The PDK used here is ASAP7 with modified .lib files: the timing, capacitance and power values were changed, while the .lef, .gds and wire RC files are unchanged. All results below are for the modified .lib, and differ from what the original PDK gives.

<file path="src/rtl/bali_loader_pkg.sv">
// Shared definitions for the program loader.
//   loader_state_t : frame-parser state encoding
//   LOADER_MAGIC   : default frame start byte
package bali_loader_pkg;

    typedef enum logic [2:0] {
        ST_IDLE,
        ST_LEN_HI,
        ST_LEN_LO,
        ST_DATA,
        ST_CHECK,
        ST_RELEASE,
        ST_RUN,
        ST_ERROR
    } loader_state_t;

    localparam logic [7:0] LOADER_MAGIC = 8'hBA;

endpackage

</file>
<file path="src/rtl/prog_loader.sv">
// Byte-stream program loader.
// Parses frames of the form MAGIC, LEN_HI, LEN_LO, LEN payload bytes, CHK
// (CHK = XOR of the payload) and writes the payload to program memory
// starting at address 0. The CPU is held in reset until a frame verifies.
// Ports:
//   clk        clock
//   rst        asynchronous active-low reset
//   in_data    stream byte            in_valid  byte valid
//   in_ready   loader can take a byte this cycle
//   mem_we     one-cycle write strobe per payload byte
//   mem_addr   write address          mem_wdata write data
//   cpu_rst    CPU reset, high unless a verified image is running
//   done       last frame verified, CPU running
//   err        last frame rejected (length or checksum)
module prog_loader
    import bali_loader_pkg::*;
#(
    parameter int         ADDR_WIDTH = 12,
    parameter logic [7:0] MAGIC      = LOADER_MAGIC
) (
    input  logic                  clk,
    input  logic                  rst,
    input  logic [7:0]            in_data,
    input  logic                  in_valid,
    output logic                  in_ready,
    output logic                  mem_we,
    output logic [ADDR_WIDTH-1:0] mem_addr,
    output logic [7:0]            mem_wdata,
    output logic                  cpu_rst,
    output logic                  done,
    output logic                  err
);

    // idx carries one extra bit so a full 2^ADDR_WIDTH image can be counted.
    localparam int          IW      = ADDR_WIDTH + 1;
    localparam logic [31:0] MAX_LEN = 32'd1 << ADDR_WIDTH;

    loader_state_t         state_q, state_d;
    logic [15:0]           len_q, len_d;
    logic [IW-1:0]         idx_q, idx_d;
    logic [7:0]            acc_q, acc_d;
    logic                  we_q, we_d;
    logic [ADDR_WIDTH-1:0] addr_q, addr_d;
    logic [7:0]            wdata_q, wdata_d;

    logic        accept;
    logic [15:0] len_full;

    assign accept   = in_valid && in_ready;
    assign len_full = {len_q[15:8], in_data};

    always_comb begin
        state_d = state_q;
        len_d   = len_q;
        idx_d   = idx_q;
        acc_d   = acc_q;
        we_d    = 1'b0;
        addr_d  = addr_q;
        wdata_d = wdata_q;

        unique case (state_q)
            ST_IDLE, ST_RUN, ST_ERROR: begin
                // Only MAGIC starts a frame; anything else is dropped.
                if (accept && in_data == MAGIC) begin
                    state_d = ST_LEN_HI;
                end
            end
            ST_LEN_HI: begin
                if (accept) begin
                    len_d   = {in_data, len_q[7:0]};
                    state_d = ST_LEN_LO;
                end
            end
            ST_LEN_LO: begin
                if (accept) begin
                    len_d = len_full;
                    idx_d = '0;
                    acc_d = 8'h00;
                    if (32'(len_full) > MAX_LEN) begin
                        state_d = ST_ERROR;
                    end else if (len_full == 16'h0000) begin
                        state_d = ST_CHECK;
                    end else begin
                        state_d = ST_DATA;
                    end
                end
            end
            ST_DATA: begin
                if (accept) begin
                    we_d    = 1'b1;
                    addr_d  = idx_q[ADDR_WIDTH-1:0];
                    wdata_d = in_data;
                    acc_d   = acc_q ^ in_data;
                    idx_d   = idx_q + 1'b1;
                    if (32'(idx_q) + 32'd1 == 32'(len_q)) begin
                        state_d = ST_CHECK;
                    end
                end
            end
            ST_CHECK: begin
                if (accept) begin
                    state_d = (in_data == acc_q) ? ST_RELEASE : ST_ERROR;
                end
            end
            ST_RELEASE: begin
                state_d = ST_RUN;
            end
            default: begin
                state_d = ST_IDLE;
            end
        endcase
    end

    always_ff @(posedge clk or negedge rst) begin
        if (!rst) begin
            state_q <= ST_IDLE;
            len_q   <= '0;
            idx_q   <= '0;
            acc_q   <= '0;
            we_q    <= 1'b0;
            addr_q  <= '0;
            wdata_q <= '0;
        end else begin
            state_q <= state_d;
            len_q   <= len_d;
            idx_q   <= idx_d;
            acc_q   <= acc_d;
            we_q    <= we_d;
            addr_q  <= addr_d;
            wdata_q <= wdata_d;
        end
    end

    // Status outputs are decodes of the registered state, so they change
    // exactly one cycle after the byte that caused the transition.
    assign in_ready  = (state_q != ST_RELEASE);
    assign cpu_rst   = (state_q != ST_RUN);
    assign done      = (state_q == ST_RUN);
    assign err       = (state_q == ST_ERROR);
    assign mem_we    = we_q;
    assign mem_addr  = addr_q;
    assign mem_wdata = wdata_q;

endmodule

</file>
<file path="config.mk">
export PLATFORM = asap7
export DESIGN_NAME = prog_loader
export DESIGN_NICKNAME = d
export VERILOG_FILES = /design/src/rtl/bali_loader_pkg.sv /design/src/rtl/prog_loader.sv
export SDC_FILE = /design/constraint.sdc
export NUM_CORES = 1
export LEC_CHECK = 0
export ABC_AREA = 1
export ABC_CLOCK_PERIOD_IN_PS = 600
export BUFFER_PORTS_ARGS = -buffer_cell BUFx4_ASAP7_75t_R
export CAP_MARGIN = 20
export CORE_AREA = 1.2 1.2 12.7 9.5
export CORNER = TC
export CTS_BUF_LIST = BUFx2_ASAP7_75t_R BUFx4_ASAP7_75t_R BUFx8_ASAP7_75t_R
export DETAILED_ROUTE_END_ITERATION = 6
export DIE_AREA = 0 0 13.9 10.7
export PLACE_DENSITY = 0.8
export SYNTH_ARGS = -nofsm -noshare
export SYNTH_HDL_FRONTEND = slang
export SYNTH_SLANG_ARGS = --single-unit
export TC_NLDM_LIB_FILES = /design/modified/asap7sc7p5t_AO_RVT_TT_nldm_211120.lib /design/modified/asap7sc7p5t_INVBUF_RVT_TT_nldm_220122.lib /design/modified/asap7sc7p5t_OA_RVT_TT_nldm_211120.lib /design/modified/asap7sc7p5t_SIMPLE_RVT_TT_nldm_211120.lib /design/modified/asap7sc7p5t_SEQ_RVT_TT_nldm_220123.lib
</file>
<file path="constraint.sdc">
# times in ps, capacitances in fF
create_clock -name clk -period 600 [get_ports clk]
set_input_delay 150 -clock clk [delete_from_list [all_inputs] [get_ports clk]]
set_output_delay 150 -clock clk [all_outputs]
set_load 3 [all_outputs]
</file>
<file path="asap7_excerpts/config.mk">
# From asap7/config.mk (excerpt)
# The design's config.mk overrides what is set with ?=.
export DONT_USE_CELLS          = *x1p*_ASAP7* *xp*_ASAP7*
export DONT_USE_CELLS          += SDF* ICG*
export IO_PLACER_H             ?= M4
export IO_PLACER_V             ?= M5
export PLACE_DENSITY ?= 0.60
export MIN_ROUTING_LAYER       ?= M2
export MIN_CLK_ROUTING_LAYER   ?= M4
export MAX_ROUTING_LAYER       ?= M7
</file>
<file path="asap7_excerpts/tech.lef">
# From asap7/lef/asap7_tech_1x_201209.lef (excerpt)
LAYER M1
  TYPE ROUTING ;
  DIRECTION VERTICAL ;
  PITCH 0.036 ;
  WIDTH 0.018 ;
END M1
LAYER M2
  TYPE ROUTING ;
  DIRECTION HORIZONTAL ;
  WIDTH 0.018 ;
  PITCH 0.045 0.036 ;
END M2
LAYER M3
  TYPE ROUTING ;
  DIRECTION VERTICAL ;
  PITCH 0.036 ;
  WIDTH 0.018 ;
END M3
LAYER M4
  TYPE ROUTING ;
  DIRECTION HORIZONTAL ;
  PITCH 0.048 ;
  WIDTH 0.024 ;
END M4
LAYER M5
  TYPE ROUTING ;
  DIRECTION VERTICAL ;
  PITCH 0.048 ;
  WIDTH 0.024 ;
END M5
LAYER M6
  TYPE ROUTING ;
  DIRECTION HORIZONTAL ;
  PITCH 0.064 ;
  WIDTH 0.032 ;
END M6
LAYER M7
  TYPE ROUTING ;
  DIRECTION VERTICAL ;
  PITCH 0.064 ;
  WIDTH 0.032 ;
  TYPE ROUTING ;
  DIRECTION VERTICAL ;
END M7
# From asap7/lef/asap7sc7p5t_28_R_1x_220121a.lef (excerpt)
SITE asap7sc7p5t
  CLASS CORE ;
  SIZE 0.054 BY 0.270 ;
END asap7sc7p5t
</file>
<file path="asap7_excerpts/setRC.tcl">
# From asap7/setRC.tcl (excerpt)
# Resistance in kohm and capacitance in fF, per um of wire. Final timing uses extracted values instead.
set_layer_rc -layer M2 -resistance 4.62311E-02 -capacitance 1.84542E-01
set_layer_rc -layer M3 -resistance 3.63251E-02 -capacitance 1.53955E-01
set_layer_rc -layer M4 -resistance 2.03083E-02 -capacitance 1.89434E-01
set_layer_rc -layer M5 -resistance 1.93005E-02 -capacitance 1.71593E-01
set_layer_rc -layer M6 -resistance 1.18619E-02 -capacitance 1.76146E-01
set_layer_rc -layer M7 -resistance 1.25311E-02 -capacitance 1.47030E-01
set_wire_rc -signal -resistance 3.23151E-02 -capacitance 1.73323E-01
set_wire_rc -clock -resistance 5.13971E-02 -capacitance 1.44549E-01
</file>
<file path="asap7_excerpts/modified/cells.lib">
/* modified .lib (not the original values) */
/* Excerpt of the modified library that the flow read. Cells: for some kinds of gate, the type with
   the most instances after synthesis (run 1). Some cells of the worst setup path after layout (run
   1) are included. Some of that path's arcs have their delay table, with only the index points near
   the path's slews and loads. Further tables are examples, with their first few index points only.
   Units and nominal conditions, the same in each file, are given once. Other cells, attributes and
   tables are omitted. */
/* /design/modified/asap7sc7p5t_AO_RVT_TT_nldm_211120.lib (modified) */
library (asap7sc7p5t_AO_RVT_TT_nldm_211120) {
  delay_model : table_lookup;
  capacitive_load_unit (1,ff);
  leakage_power_unit : "1pW";
  time_unit : "1ps";
  voltage_unit : "1V";
  nom_voltage : 0.7;
  lu_table_template (delay_template_7x7_x1) {
    variable_1 : input_net_transition;
    variable_2 : total_output_net_capacitance;
  }
  cell (AO21x1_ASAP7_75t_R) {
    area : 0.08748;
    leakage_power () {
      value : 44.8932;
    }
    pin (Y) {
      direction : output;
      function : "(A1 * A2) + (B)";
      timing () {
        related_pin : "A1";
        timing_sense : positive_unate;
        timing_type : combinational;
        cell_rise (delay_template_7x7_x1) {
          index_1 ("5, 10, 20");
          index_2 ("0.72, 1.44, 2.88");
          values ( \
            "13.1262, 15.7026, 20.3841", \
            "13.9984, 16.5735, 21.2507", \
            "15.6005, 18.1784, 22.8651" \
          );
        }
      }
    }
    pin (A1) {
      direction : input;
      capacitance : 0.733953;
      rise_capacitance : 0.733953;
      fall_capacitance : 0.722672;
    }
    pin (A2) {
      direction : input;
      capacitance : 0.752426;
      rise_capacitance : 0.752426;
      fall_capacitance : 0.751885;
    }
    pin (B) {
      direction : input;
      capacitance : 0.753373;
      rise_capacitance : 0.745153;
      fall_capacitance : 0.753373;
    }
  }
}
/* /design/modified/asap7sc7p5t_INVBUF_RVT_TT_nldm_220122.lib (modified) */
library (asap7sc7p5t_INVBUF_RVT_TT_nldm_211120) {
  lu_table_template (delay_template_7x7_x1) {
    variable_1 : input_net_transition;
    variable_2 : total_output_net_capacitance;
  }
  power_lut_template (power_template_7x7_x1) {
    variable_1 : input_transition_time;
    variable_2 : total_output_net_capacitance;
  }
  cell (BUFx2_ASAP7_75t_R) {
    area : 0.0729;
    leakage_power () {
      value : 88.6769;
    }
    pin (Y) {
      direction : output;
      function : "A";
    }
    pin (A) {
      direction : input;
      capacitance : 0.625106;
      rise_capacitance : 0.625106;
      fall_capacitance : 0.625049;
    }
  }
  cell (BUFx4_ASAP7_75t_R) {
    area : 0.10206;
    pin (Y) {
      direction : output;
      function : "A";
      timing () {
        related_pin : "A";
        timing_sense : positive_unate;
        timing_type : combinational;
        cell_rise (delay_template_7x7_x1) {
          index_1 ("40, 80, 160");
          index_2 ("2.88, 5.76");
          values ( \
            "30.9812, 34.2949", \
            "39.7319, 43.2125", \
            "51.562, 55.3481" \
          );
        }
      }
    }
    pin (A) {
      direction : input;
      capacitance : 0.630339;
      rise_capacitance : 0.630339;
      fall_capacitance : 0.630155;
    }
  }
  cell (INVx1_ASAP7_75t_R) {
    area : 0.04374;
    leakage_power () {
      value : 22.5099;
    }
    pin (Y) {
      direction : output;
      function : "!A";
      timing () {
        related_pin : "A";
        timing_sense : negative_unate;
        timing_type : combinational;
        cell_rise (delay_template_7x7_x1) {
          index_1 ("20, 40, 80");
          index_2 ("5.76, 11.52, 23.04");
          values ( \
            "41.5456, 70.4535, 128.648", \
            "51.1512, 80.0166, 137.981", \
            "69.5291, 99.7801, 157.478" \
          );
        }
      }
      internal_power () {
        related_pin : "A";
        rise_power (power_template_7x7_x1) {
          index_1 ("5, 10");
          index_2 ("0.72, 1.44, 2.88");
          values ( \
            "0.0680826, 0.0698639, 0.0710674", \
            "0.0650927, 0.0667733, 0.0672879" \
          );
        }
      }
    }
    pin (A) {
      direction : input;
      capacitance : 0.700519;
      rise_capacitance : 0.700519;
      fall_capacitance : 0.700201;
    }
  }
}
/* /design/modified/asap7sc7p5t_OA_RVT_TT_nldm_211120.lib (modified) */
library (asap7sc7p5t_OA_RVT_TT_nldm_211120) {
  lu_table_template (delay_template_7x7_x1) {
    variable_1 : input_net_transition;
    variable_2 : total_output_net_capacitance;
  }
  cell (OAI21x1_ASAP7_75t_R) {
    area : 0.11664;
    leakage_power () {
      value : 68.6416;
    }
    pin (Y) {
      direction : output;
      function : "(!A1 * !A2) + (!B)";
      timing () {
        related_pin : "A1";
        timing_sense : negative_unate;
        timing_type : combinational;
        cell_rise (delay_template_7x7_x1) {
          index_1 ("5, 10");
          index_2 ("0.72, 1.44");
          values ( \
            "7.33544, 9.35879", \
            "8.41251, 10.4562" \
          );
        }
      }
    }
    pin (A1) {
      direction : input;
      capacitance : 1.14577;
      rise_capacitance : 1.14577;
      fall_capacitance : 1.12996;
    }
    pin (A2) {
      direction : input;
      capacitance : 0.981072;
      rise_capacitance : 0.981072;
      fall_capacitance : 0.980995;
    }
    pin (B) {
      direction : input;
      capacitance : 1.28821;
      rise_capacitance : 1.28601;
      fall_capacitance : 1.28821;
    }
  }
}
/* /design/modified/asap7sc7p5t_SIMPLE_RVT_TT_nldm_211120.lib (modified) */
library (asap7sc7p5t_SIMPLE_RVT_TT_nldm_211120) {
  lu_table_template (delay_template_7x7_x1) {
    variable_1 : input_net_transition;
    variable_2 : total_output_net_capacitance;
  }
  power_lut_template (power_template_7x7_x1) {
    variable_1 : input_transition_time;
    variable_2 : total_output_net_capacitance;
  }
  cell (AND3x1_ASAP7_75t_R) {
    area : 0.08748;
    leakage_power () {
      value : 60.456;
    }
    pin (Y) {
      direction : output;
      function : "(A * B * C)";
      timing () {
        related_pin : "A";
        timing_sense : positive_unate;
        timing_type : combinational;
        cell_rise (delay_template_7x7_x1) {
          index_1 ("5, 10, 20");
          index_2 ("0.72, 1.44, 2.88");
          values ( \
            "20.808, 24.4013, 30.5465", \
            "22.039, 25.6773, 31.7519", \
            "24.7618, 28.2955, 34.4299" \
          );
        }
      }
    }
    pin (A) {
      direction : input;
      capacitance : 0.690013;
      rise_capacitance : 0.689249;
      fall_capacitance : 0.690013;
    }
    pin (B) {
      direction : input;
      capacitance : 0.647028;
      rise_capacitance : 0.647028;
      fall_capacitance : 0.633088;
    }
    pin (C) {
      direction : input;
      capacitance : 0.646179;
      rise_capacitance : 0.646179;
      fall_capacitance : 0.630954;
    }
  }
  cell (NAND2x1_ASAP7_75t_R) {
    area : 0.08748;
    leakage_power () {
      value : 68.4266;
    }
    pin (Y) {
      direction : output;
      function : "(!A) + (!B)";
      timing () {
        related_pin : "B";
        timing_sense : negative_unate;
        timing_type : combinational;
        cell_rise (delay_template_7x7_x1) {
          index_1 ("20, 40");
          index_2 ("1.44, 2.88, 5.76");
          values ( \
            "16.6121, 22.425, 33.8089", \
            "22.2872, 29.5873, 41.398" \
          );
        }
      }
    }
    pin (A) {
      direction : input;
      capacitance : 1.13871;
      rise_capacitance : 1.13871;
      fall_capacitance : 1.09707;
    }
    pin (B) {
      direction : input;
      capacitance : 1.13888;
      rise_capacitance : 1.13717;
      fall_capacitance : 1.13888;
    }
  }
  cell (NOR2x1_ASAP7_75t_R) {
    area : 0.08748;
    leakage_power () {
      value : 34.4664;
    }
    pin (Y) {
      direction : output;
      function : "(!A * !B)";
      timing () {
        related_pin : "B";
        timing_sense : negative_unate;
        timing_type : combinational;
        cell_fall (delay_template_7x7_x1) {
          index_1 ("80, 160");
          index_2 ("2.88, 5.76");
          values ( \
            "28.4346, 39.4491", \
            "38.3063, 53.5333" \
          );
        }
      }
      internal_power () {
        related_pin : "B";
        rise_power (power_template_7x7_x1) {
          index_1 ("5, 10, 20");
          index_2 ("0.72, 1.44");
          values ( \
            "0.19615, 0.199994", \
            "0.189931, 0.195846", \
            "0.185661, 0.188813" \
          );
        }
      }
    }
    pin (A) {
      direction : input;
      capacitance : 1.07146;
      rise_capacitance : 1.03121;
      fall_capacitance : 1.07146;
    }
    pin (B) {
      direction : input;
      capacitance : 1.08838;
      rise_capacitance : 1.08838;
      fall_capacitance : 1.08574;
    }
  }
  cell (OR3x1_ASAP7_75t_R) {
    area : 0.08748;
    leakage_power () {
      value : 55.3204;
    }
    pin (Y) {
      direction : output;
      function : "(A) + (B) + (C)";
      timing () {
        related_pin : "A";
        timing_sense : positive_unate;
        timing_type : combinational;
        cell_rise (delay_template_7x7_x1) {
          index_1 ("5, 10, 20");
          index_2 ("0.72, 1.44, 2.88");
          values ( \
            "17.8283, 21.9291, 29.7221", \
            "20.0737, 24.1668, 31.9721", \
            "23.9262, 28.0292, 35.8431" \
          );
        }
      }
    }
    pin (A) {
      direction : input;
      capacitance : 0.632915;
      rise_capacitance : 0.632915;
      fall_capacitance : 0.630671;
    }
    pin (B) {
      direction : input;
      capacitance : 0.591776;
      rise_capacitance : 0.579665;
      fall_capacitance : 0.591776;
    }
    pin (C) {
      direction : input;
      capacitance : 0.592082;
      rise_capacitance : 0.578841;
      fall_capacitance : 0.592082;
    }
  }
  cell (TIEHIx1_ASAP7_75t_R) {
    area : 0.04374;
    leakage_power () {
      value : 0.31566;
    }
    pin (H) {
      direction : output;
      function : "1";
    }
  }
  cell (XNOR2x2_ASAP7_75t_R) {
    area : 0.16038;
    leakage_power () {
      value : 94.6148;
    }
    pin (Y) {
      direction : output;
      function : "(A * B) + (!A * !B)";
      timing () {
        related_pin : "A";
        timing_sense : positive_unate;
        timing_type : combinational;
        when : "B";
        cell_rise (delay_template_7x7_x1) {
          index_1 ("5, 10");
          index_2 ("1.44, 2.88, 5.76");
          values ( \
            "29.7177, 34.733, 43.3458", \
            "31.2845, 36.2992, 44.9137" \
          );
        }
      }
    }
    pin (A) {
      direction : input;
      capacitance : 1.03101;
      rise_capacitance : 1.0265;
      fall_capacitance : 1.03101;
    }
    pin (B) {
      direction : input;
      capacitance : 0.996769;
      rise_capacitance : 0.996769;
      fall_capacitance : 0.885916;
    }
  }
}
/* /design/modified/asap7sc7p5t_SEQ_RVT_TT_nldm_220123.lib (modified) */
library (asap7sc7p5t_SEQ_RVT_TT_nldm_220123) {
  lu_table_template (delay_template_7x7) {
    variable_1 : input_net_transition;
    variable_2 : total_output_net_capacitance;
  }
  power_lut_template (passive_power_template_7x1) {
    variable_1 : input_transition_time;
  }
  cell (DFFASRHQNx1_ASAP7_75t_R) {
    area : 0.37908;
    leakage_power () {
      value : 103.88;
    }
    pin (QN) {
      direction : output;
      function : "IQN";
      timing () {
        related_pin : "CLK";
        timing_sense : non_unate;
        timing_type : rising_edge;
        cell_fall (delay_template_7x7) {
          index_1 ("10, 20");
          index_2 ("2.88, 5.76");
          values ( \
            "93.7657, 112.029", \
            "98.3364, 116.603" \
          );
        }
      }
    }
    pin (CLK) {
      direction : input;
      capacitance : 0.50456;
      rise_capacitance : 0.50456;
      fall_capacitance : 0.502595;
      internal_power () {
        when : "(!D * !RESETN * !SETN * !QN)";
        rise_power (passive_power_template_7x1) {
          index_1 ("5, 10");
          values ( \
            "0.224292, 0.221851" \
          );
        }
      }
    }
    pin (D) {
      direction : input;
      capacitance : 0.61223;
      rise_capacitance : 0.61223;
      fall_capacitance : 0.609043;
    }
    pin (RESETN) {
      direction : input;
      capacitance : 0.806371;
      rise_capacitance : 0.806371;
      fall_capacitance : 0.803683;
    }
    pin (SETN) {
      direction : input;
      capacitance : 1.1766;
      rise_capacitance : 1.17419;
      fall_capacitance : 1.1766;
    }
    ff (IQN,IQNN) {
      clear : "!SETN";
      clocked_on : "CLK";
      next_state : "!D";
      preset : "!RESETN";
    }
  }
}
</file>
(results with the modified .lib)
# Word level (Yosys, flattened, before mapping)
# Index checks and enable logic that the tools add are counted.
# classes
eq_ne	18
addsub	2
reduce_logical	11
bitwise	3
mux	21
magnitude_cmp	1
# op_table
cell	count
one-hot mux 16 bit (2 select lines)	1
2-to-1 mux 13 bit	2
one-hot mux 13 bit (2 select lines)	1
2-to-1 mux 3 bit	8
2-to-1 mux 8 bit	3
one-hot mux 3 bit (6 select lines)	1
equality test 14 x 16 -> 1 bit	1
> comparator 16 x 13 -> 1 bit (second input constant)	1
logical NOT 16 bit	1
2-to-1 mux 16 bit	1
one-hot mux 8 bit (2 select lines)	1
adder 13 x 1 -> 14 bit (second input constant)	1
adder 13 x 1 -> 13 bit (second input constant)	1
equality test 3 bit (second input constant)	4
!= test 2 bit (second input constant)	6
AND reduction 3 bit	3
equality test 8 bit	1
equality test 8 bit (second input constant)	1
XOR 8 bit	1
equality test 3 x 2 -> 1 bit (second input constant)	2
!= test 3 bit (second input constant)	2
AND reduction 6 bit	1
equality test 3 x 1 -> 1 bit (second input constant)	1
logical NOT 3 bit	1
7 further kinds	10
# totals
ff_bits	61
inputBits	11

# Logic depth before layout (Yosys ltp)
# Gate-level depths: netlist (run 1).
# logic_depth
depth_word	5
depth_mapped	13

# Worst setup path before layout (run 1)
# OpenSTA, ideal clock, no wires.
# synth_timing
path_kind	flip-flop to output port
startpoint	register state_q[1]
endpoint	output cpu_rst
stages_incl_launch_ff	4
t_arrival_ps	244.2
slack_ps	205.8
cell_sequence	DFFASRHQNx1 INVx1 AND3x1 INVx1
# synth_via
elab_chain_cells	1
# synth_lines
item	line	rtl
start: declaration	prog_loader.sv:38	loader_state_t state_q, state_d;
start signal: assignment	prog_loader.sv:124	state_q <= state_d;
!= test 3 bit	prog_loader.sv:137	assign cpu_rst = (state_q != ST_RUN);
end: declaration	prog_loader.sv:29	output logic cpu_rst,
# Every way passes these cells.

# Final worst setup path (run 1)
# layout_timing
startpoint	register state_q[1]
endpoint	output in_ready
# layout_via
elab_chain_cells	1
# layout_lines
item	line	rtl
!= test 3 bit	prog_loader.sv:136	assign in_ready = (state_q != ST_RELEASE);
end: declaration	prog_loader.sv:25	output logic in_ready,
# Every way passes these cells.

# The excerpt's cells in the synthesized netlist (run 1)
# synth_cell_usage
lib_cell	count	total_area_um2
NOR2x1	77	6.736
INVx1	68	2.974
DFFASRHQNx1	61	23.124
AO21x1	29	2.537
NAND2x1	24	2.100
OAI21x1	22	2.566
BUFx2	10	0.729
AND3x1	9	0.787
XNOR2x2	5	0.802
OR3x1	3	0.262
TIEHIx1	1	0.044
types not in the excerpt (18)	93	11.679
all cells	402	54.340

# Slew, load and delay along the final worst setup path (run 1)
# With extracted wires. A load is pins plus wire; the timer also models wire resistance, so a delay can differ from the table's value at that load.
# layout_path_start
path_kind	flip-flop to output port
launch_clock_arrival_ps	55.0
# layout_arcs
lib_cell	arc	edge_in_out	input_wire_delay_ps	input_slew_ps	output_load_fF	cell_delay_ps	out_arrival_ps
DFFASRHQNx1	CLK->QN	rise->fall	0.0	19.9	5.02	111.7	166.7
INVx1	A->Y	fall->rise	0.4	73.8	6.75	71.5	238.6
NOR2x1	B->Y	rise->fall	0.4	94.1	3.30	31.7	270.7
NAND2x1	B->Y	fall->rise	0.4	36.0	2.84	27.9	298.9
BUFx4	A->Y	rise->rise	0.2	46.5	3.13	32.6	331.8
# layout_path_end
t_arrival_ps	332.0
required_time_ps	450.0
slack_ps	118.0

(results with the modified .lib)
==> metrics, run 1 <==
1st-iter DRT viols 116; Mapped Cells 402; Core Rows 30; critical path's slowest cell DFFASRHQNx1; Synth top area share 42.55%; worst slew pin tran 198.7 ps; Worst setup SP type flop; Final TNS setup 0 ps; clock-pin slew on the worst setup and hold paths 20 ps; GR Util All Layers 8.820%; max cap viols 0; Max FO, Critical Path 7; Area growth syn-to-layout 15.86%; asr flop ratio synth 100.0%; Synth area leaders DFFASRHQNx1 (43%), NOR2x1 (12%), INVx1 (5.5%); routed wl M3 467 um; total leakage power 19.21 nW; Vias/cell 6.550; unrepaired setup endpoints after global routing false; Hold WS 74.77 ps; Buffers on Ports 35; highest-count cells in the layout ignoring fill and taps NOR2x1 (77), INVx1 (68), DFFASRHQNx1 (61), TIEHIx1 (61), BUFx4 (44); GRT overflow 0; vias in the first global route 3462; Worst Setup Slack, final 118.0 ps; leading area contributor after synthesis DFFASRHQNx1; Post-Layout Cell Count 562; maximum clock frequency 2074 MHz; # Post-CTS Setup Buffers 0; Vias 3681; peak supply drop 1879 uV; Max Slew Vio Count 0; Die Area 148.7 um2; Hold Vio Cnt, Final 0; status completed; htree depth 3; Mapped Avg Cell Area 0.1352 um2; Seq/Total Area, Yosys 42.55%; Initial DRT Pass Iterations 4; dpl ws 184.7 ps; Period minus WS final 482.0 ps; largest net degree at the start of global routing 62; share of cells above drive strength 1 19.92%; Post-DP Area 61.41 um2; Fillers 512; critical path data required time 450 ps; Final ANT Viol Nets 0; Final HPWL DP 745.2 um; Yosys cell types 29; count of final setup violators 0; Main synth FF type DFFASRHQNx1; CTS root buffer BUFx4; CP Class reg -> out; GPL Wtd Cong 0.5963; I/O pins 36; Power per Cell Area 8448 nW/um2; Crit path arrival time 332 ps; area occupied by multi-input gates 27.18 um2; CTS Sinks 61; placed cell count 546; routed length on M4 109 um; hold buffers post-CTS 0; WL M2 381 um; WL/cell 1.740 um; post-route cell area 62.96 um2; total CTS buffers 9; global-route wire length before repair 1675 um; crit-path max cell delay 112 ps; post-cts sizing count 0; Yosys reg bits 61; Ant. Diodes 0; post-synthesis cell area 54.34 um2; final-stage net count 508; Skew-Pair Late Insertion Delay 56 ps; Crit. End Element primary output; Core Region 92.73 um2; DRC 0; CTS tree done; commonest non-fill, non-tap cell in the layout NOR2x1; clock skew 4.376 ps; type of the most critical hold path reg -> reg; register area 23.12 um2; Die H 10.70 um; Slew headroom 37.89%; CTS max path bufs 2; Die Wd 13.90 um; CP cell instances INVx1 -> NOR2x1 -> NAND2x1 -> BUFx4; DRT Wirelength 978 um; Initial Utilization 58.60%; Final Cycle Share 80.34%; Ys Warns 1
==> power by group <==
part,switching (mW),internal (mW)
Sequential,0.0495,0.140
Clock,0.0501,0.0339
Combinational,0.153,0.105
Total,0.252,0.279
==> layer usage <==
metal | vias up | share of wire (%) | global-route usage [%]
M2 | 2019 | 39 | 20.85
M7 | - | 0 | 0
M3 | 208 | 48 | 16.84
M6 | 0 | 0 | 0
M5 | 0 | 1.9 | 2.195
M4 | 27 | 11 | 3.292
M1 | 1427 | - | -
==> final timing paths <==
kind	from	end	slack (ps)	depth (start not counted)
max	state_q[1]	in_ready	118	4
min	acc_q[2]	acc_q[2]	75	1
min reg2reg	acc_q[2]	acc_q[2]	75	1
min in group asynchronous	rst	mem_addr[6]	91	1
max reg2reg	state_q[0]	mem_addr[9]	191	6
max in group asynchronous	rst	acc_q[3]	452	1
==> stage by stage <==
step	total power [mW]	util, %
final	0.5318	67.89
after detailed placement	0.4496	66.23
after CTS	0.5337	67.89
after floorplan	0.3939	-
after global placement	0.4455	66.23
after global routing	0.5553	67.89
==> layout make-up <==
cell class	count	area share [%]
multi-input cells	259	43.17
flip-flops and latches	61	36.73
repair buffers	36	5.813
inverters	69	4.817
tie cells	61	4.238
well taps	60	2.779
clock buffers	10	1.737
clock inverters	6	0.7179
==> sequential cells by signal (all words and copies together) (netlist names) <==
| signal | count |
|---|---|
| idx_q | 13 |
| mem_we | 1 |
| state_q | 3 |
| acc_q | 8 |
| len_q | 16 |
| mem_addr | 12 |
| mem_wdata | 8 |
==> cell usage after synthesis (6+ instances only) <==
cell type    number
AO21x1           29
AO22x1            9
BUFx2            10
NOR3x1           11
AND3x1            9
DFFASRHQNx1      61
OAI22x1           8
AO32x1            6
OAI21x1          22
NAND2x2           6
AOI21x1           9
OA21x2           20
AND2x2            6
INVx1            68
NAND2x1          24
NOR2x1           77
==> cells by family after synthesis <==
logic type / after synthesis / synth area share [%]
AND/OR/NAND/NOR: 146 / 26.48
other: 1 / 0.08049
buffers and inverters: 81 / 7.352
flip-flops: 61 / 42.55
AO/OA/AOI/OAI: 105 / 21.17
XOR/XNOR: 8 / 2.361
==> critical path: cells and delay by family, from the launching register on <==
family	cells	cell delay (ps)
DFF	1	112
and+or+nand+nor	2	60
buffers and inverters	2	104
No activity file was read; power rests on OpenSTA's default activity.
==> inputs of run 2 (changes only) <==
--- a/config.mk
+++ b/config.mk
@@ -6,7 +6,7 @@
 export NUM_CORES = 1
 export LEC_CHECK = 0
 export ABC_AREA = 1
-export ABC_CLOCK_PERIOD_IN_PS = 600
+export ABC_CLOCK_PERIOD_IN_PS = 450
 export BUFFER_PORTS_ARGS = -buffer_cell BUFx4_ASAP7_75t_R
 export CAP_MARGIN = 20
 export CORE_AREA = 1.2 1.2 12.7 9.5
==> constraint.sdc (replaced) <==
# times in ps, capacitances in fF
create_clock -name clk -period 450 [get_ports clk]
set_input_delay 112.5 -clock clk [delete_from_list [all_inputs] [get_ports clk]]
set_output_delay 112.5 -clock clk [all_outputs]
set_load 3 [all_outputs]
(results with the modified .lib)
==> run 2 against run 1 <==
Register-to-register slack worse by 110 ps; global-route usage up 0.23 points; die area is the same; worst hold slack got worse by 15 ps; non-clock buffer count up 6; count of clock-buffer cells in the layout rose by 1; critical endpoint unchanged; critical path depth fell by 1; clock skew is 0.54 ps lower; design area rose by 0.86%; combinational power is 39% higher; cell count is 0.89% higher.
==> metrics, run 2 (same netlist as run 1, synthesis figures left out) <==
worst slew pin tran 149.8 ps; highest-count cells in the layout ignoring fill and taps NOR2x1 (77), INVx1 (67), DFFASRHQNx1 (61), TIEHIx1 (61), BUFx4 (44); GR Util All Layers 9.049%; I/O pins 36; crit-path max cell delay 117 ps; count of final setup violators 0; Die Wd 13.90 um; Worst setup SP type flop; Initial Utilization 58.60%; CP Class reg -> out; clock skew 3.833 ps; maximum clock frequency 2320 MHz; CTS max path bufs 2; htree depth 3; Core Rows 30; Final Cycle Share 95.77%; share of cells above drive strength 1 20.91%; GRT overflow 0; CTS root buffer BUFx4; WL/cell 1.817 um; Hold WS 59.91 ps; GPL Wtd Cong 0.5850; CTS tree done; Fillers 480; dpl ws 71.92 ps; Max FO, Critical Path 7; Slew headroom 53.19%; DRT Wirelength 1030 um; critical path's slowest cell DFFASRHQNx1; Vias/cell 6.711; DRC 0; Crit. End Element primary output; Crit path arrival time 318 ps; CTS Sinks 61; Most flops, register len_q; Max Slew Vio Count 0; Area growth syn-to-layout 16.85%; Buffers on Ports 35; final-stage net count 514; Ant. Diodes 0; 1st-iter DRT viols 77; Skew-Pair Late Insertion Delay 56 ps; vias in the first global route 3468; Hold Vio Cnt, Final 0; Die H 10.70 um; max reg flops 16; type of the most critical hold path in -> async; Final ANT Viol Nets 0; Period minus WS final 431.0 ps; global-route wire length before repair 1687 um; total leakage power 19.94 nW; largest net degree at the start of global routing 62; Final Util 68.47%; critical path data required time 338 ps; clock-pin slew on the worst setup and hold paths 19 ps; Initial DRT Pass Iterations 3; Final TNS setup 0 ps; Worst Setup Slack, final 19.05 ps; peak supply drop 2680 uV; CP cell instances INVx1 -> NAND2x1 -> BUFx4; max cap viols 0; Vias 3805; Die Area 148.7 um2; Power per Cell Area 11350 nW/um2; status completed; total CTS buffers 9; unrepaired setup endpoints after global routing false; Core Region 92.73 um2; commonest non-fill, non-tap cell in the layout NOR2x1; Final HPWL DP 781.6 um; # Post-CTS Setup Buffers 0
[run 2: changes by cell type in the layout (fill, tap and decap cells not counted)]
cell   change
INVx3      -2
INVx2      +2
BUFx8      +1
BUFx3      +6
INVx4      -1
INVx1      -1
[run 2: final cells by class]
class | count | area, um2 | share of cell area [%]
Multi-Input combinational cell | 259 | 27.18 | 42.80
Sequential cell | 61 | 23.12 | 36.42
Timing Repair Buffer | 42 | 4.184 | 6.590
Inverter | 69 | 3.047 | 4.799
Tie cell | 61 | 2.668 | 4.202
Tap cell | 60 | 1.750 | 2.755
Clock buffer | 11 | 1.268 | 1.998
Clock inverter | 4 | 0.2770 | 0.4363
[run 2: worst max-delay path: cells and delay by family, from the launching register on]
kind                   cells  cell delay (ps)
buffers and inverters      2              100
flip-flops                 1              117
AND/OR/NAND/NOR            1               44
[run 2: layer usage]
metal | up-vias | global-route usage [%] | wire (um)
M1 | 1438 | - | -
M2 | 2071 | 20.53 | 385
M3 | 263 | 17.88 | 500
M4 | 33 | 3.823 | 128
M5 | 0 | 1.935 | 16
M6 | 0 | 0 | 0
M7 | - | 0 | 0
[run 2: power by group]
part	internal, mW	switching, mW	leakage (nW)
Combinational	0.145	0.214	15.2
Clock	0.0510	0.0634	1.13
Sequential	0.187	0.0607	3.58
Total	0.383	0.338	19.9
[run 2: final timing paths]
path	to	slack, ps	cells past startpoint	startpoint
max in group asynchronous	mem_wdata[6]	340	1	rst
min in group clk	mem_wdata[1]	75	2	in_data[1]
max reg2reg	state_q[1]	81	12	idx_q[1]
min reg2reg	acc_q[7]	75	1	acc_q[7]
min	mem_addr[6]	60	1	rst
max	in_ready	19	3	state_q[0]
[run 2: stage by stage]
| stage | total power, mW | std cells | cell area [um2] |
|---|---|---|---|
| 2_1_floorplan | 0.5251 | 462 | 56.96 |
| 3_3_place_gp | 0.6004 | 552 | 61.94 |
| 3_5_place_dp | 0.6076 | 552 | 61.94 |
| 4_1_cts | 0.7225 | 567 | 63.48 |
| 5_1_grt | 0.7497 | 567 | 63.50 |
| 6_report | 0.7210 | 567 | 63.50 |
[run 2: what timing repair did]
action	4_1_cts	5_1_grt
gates resized for setup	0	1
hold buffers	0	0
setup endpoints to repair	0	1
==> inputs of run 3 (changes only) <==
--- a/config.mk
+++ b/config.mk
@@ -9,12 +9,12 @@
 export ABC_CLOCK_PERIOD_IN_PS = 450
 export BUFFER_PORTS_ARGS = -buffer_cell BUFx4_ASAP7_75t_R
 export CAP_MARGIN = 20
-export CORE_AREA = 1.2 1.2 12.7 9.5
+export CORE_AREA = 1.2 1.2 12.5 9.4
 export CORNER = TC
 export CTS_BUF_LIST = BUFx2_ASAP7_75t_R BUFx4_ASAP7_75t_R BUFx8_ASAP7_75t_R
 export DETAILED_ROUTE_END_ITERATION = 6
-export DIE_AREA = 0 0 13.9 10.7
-export PLACE_DENSITY = 0.8
+export DIE_AREA = 0 0 13.7 10.6
+export PLACE_DENSITY = 0.82
 export SYNTH_ARGS = -nofsm -noshare
 export SYNTH_HDL_FRONTEND = slang
 export SYNTH_SLANG_ARGS = --single-unit
(results with the modified .lib)
==> run 3 against run 2 <==
Global-route usage fell by 0.63 points; design area rose by 0.16%; maximum frequency rose by 2.5%; largest power group unchanged; register-to-register slack got worse by 2 ps.
==> metrics, run 3 (same netlist as run 1, synthesis figures left out) <==
status completed; r2r worst-path depth 12; max reg flops 16; largest net degree at the start of global routing 62; Core Region 87.95 um2; Post-DP Area 61.85 um2; critical path data required time 338 ps; unrepaired setup endpoints after global routing false; placed cell count 549; GRT overflow 0; Initial DRT Pass Iterations 3; total CTS buffers 9; Final Cycle Share 93.47%; CTS root buffer BUFx4; count of final setup violators 0; Final TNS setup 0 ps; critical path's slowest cell DFFASRHQNx1; routed wl M3 435 um; GPL Wtd Cong 0.5967; Most flops, register len_q; Max FO, Critical Path 7; DRC 0; WL/cell 1.676 um; clock-pin slew on the worst setup and hold paths 20 ps; htree depth 3; routed length on M4 111 um; vias in the first global route 3422; Critical R2R Capture state_q[0]; critical path launch point state_q[0]; Worst Setup EP in_ready; highest-count cells in the layout ignoring fill and taps NOR2x1 (77), INVx1 (67), DFFASRHQNx1 (61), TIEHIx1 (61), BUFx4 (44); Ant. Diodes 0; Final ANT Viol Nets 0; Slew headroom 52.06%; Vias 3684; post-route cell area 63.60 um2; Crit path arrival time 308 ps; Die Wd 13.70 um; Initial Utilization 61.79%; CP Class reg -> out; clock skew 3.737 ps; total leakage power 20.11 nW; peak supply drop 4263 uV; Buffers on Ports 35; global-route wire length before repair 1596 um; DR top layer M5; Final HPWL DP 738 um; max cap viols 0; type of the most critical hold path in -> async; Worst setup SP type flop; I/O pins 36; Power per Cell Area 11400 nW/um2; GR Util All Layers 8.420%; Core Rows 29; Max Slew Vio Count 0; CTS Sinks 61; DRT Wirelength 947 um; share of cells above drive strength 1 20.91%; R2R Setup Slk 78 ps; commonest non-fill, non-tap cell in the layout NOR2x1; Crit. End Element primary output; Die Area 145.2 um2; CTS max path bufs 2; Die H 10.60 um; crit-path max cell delay 114 ps; maximum clock frequency 2377 MHz; r2r startpoint idx_q[1]; CP cell instances INVx1 -> NAND2x1 -> BUFx4; Post-Layout Cell Count 565; CTS tree done; WL M2 378 um; worst slew pin tran 153.4 ps; Hold Vio Cnt, Final 0; Skew-Pair Late Insertion Delay 55 ps; Period minus WS final 420.6 ps; # Post-CTS Setup Buffers 0; Vias/cell 6.520; 1st-iter DRT viols 119; final-stage net count 513; Area growth syn-to-layout 17.04%
run 3: power by group:
part / switching [mW] / internal, mW
logic: 0.210 / 0.145
registers: 0.0603 / 0.187
clock network: 0.0627 / 0.0599
total: 0.333 / 0.392
run 3: how the worst min path moves through the flow:
stage	start	end	slack, ps	depth (start not counted)
3_3_place_gp	acc_q[6]	acc_q[6]	75	1
3_5_place_dp	acc_q[2]	acc_q[2]	75	1
4_1_cts	rst	acc_q[6]	65	1
2_1_floorplan	acc_q[2]	acc_q[2]	73	1
5_1_grt	rst	acc_q[4]	57	1
6_report	rst	acc_q[4]	56	1
run 3: area by class of cell:
cell class                 instances  area, um2
multi-input combinational        259      27.18
fill                             476      24.35
sequential                        61      23.12
timing repair buffer              41      4.155
inverter                          69      3.047
tie                               61      2.668
tap                               58      1.691
clock buffer                      13      1.516
clock inverter                     3     0.2187
run 3: timing repair:
action	in CTS	in global routing
hold buffers	0	0
endpoints found under the setup margin	0	1
hold endpoints to repair	0	0
resized for setup	0	1
run 3: critical path: cells and delay by family (launching register included):
| kind | cells | cell delay, ps |
|---|---|---|
| buf+inv | 2 | 97 |
| flops | 1 | 114 |
| simple gates | 1 | 42 |
run 3: metrics by stage:
step | total power, mW | util (%) | hold slack [ps] | worst slack [ps]
CTS | 0.7274 | 72.30 | 65.21 | 8.240
detailed placement | 0.6046 | 70.32 | 74.71 | 72.50
floorplan | 0.5251 | - | 72.72 | 93.28
global placement | 0.6000 | 70.32 | 75.08 | 79.37
global route | 0.7547 | 72.31 | 57.38 | 17.81
finish | 0.7252 | 72.31 | 55.85 | 29.37
run 3: per-layer routing:
metal / GRT usage (%) / vias to the layer above
M1: - / 1437
M2: 20.46 / 1992
M3: 15.51 / 226
M4: 3.149 / 29
M5: 2.196 / 0
M6: 0 / 0
M7: 0 / -
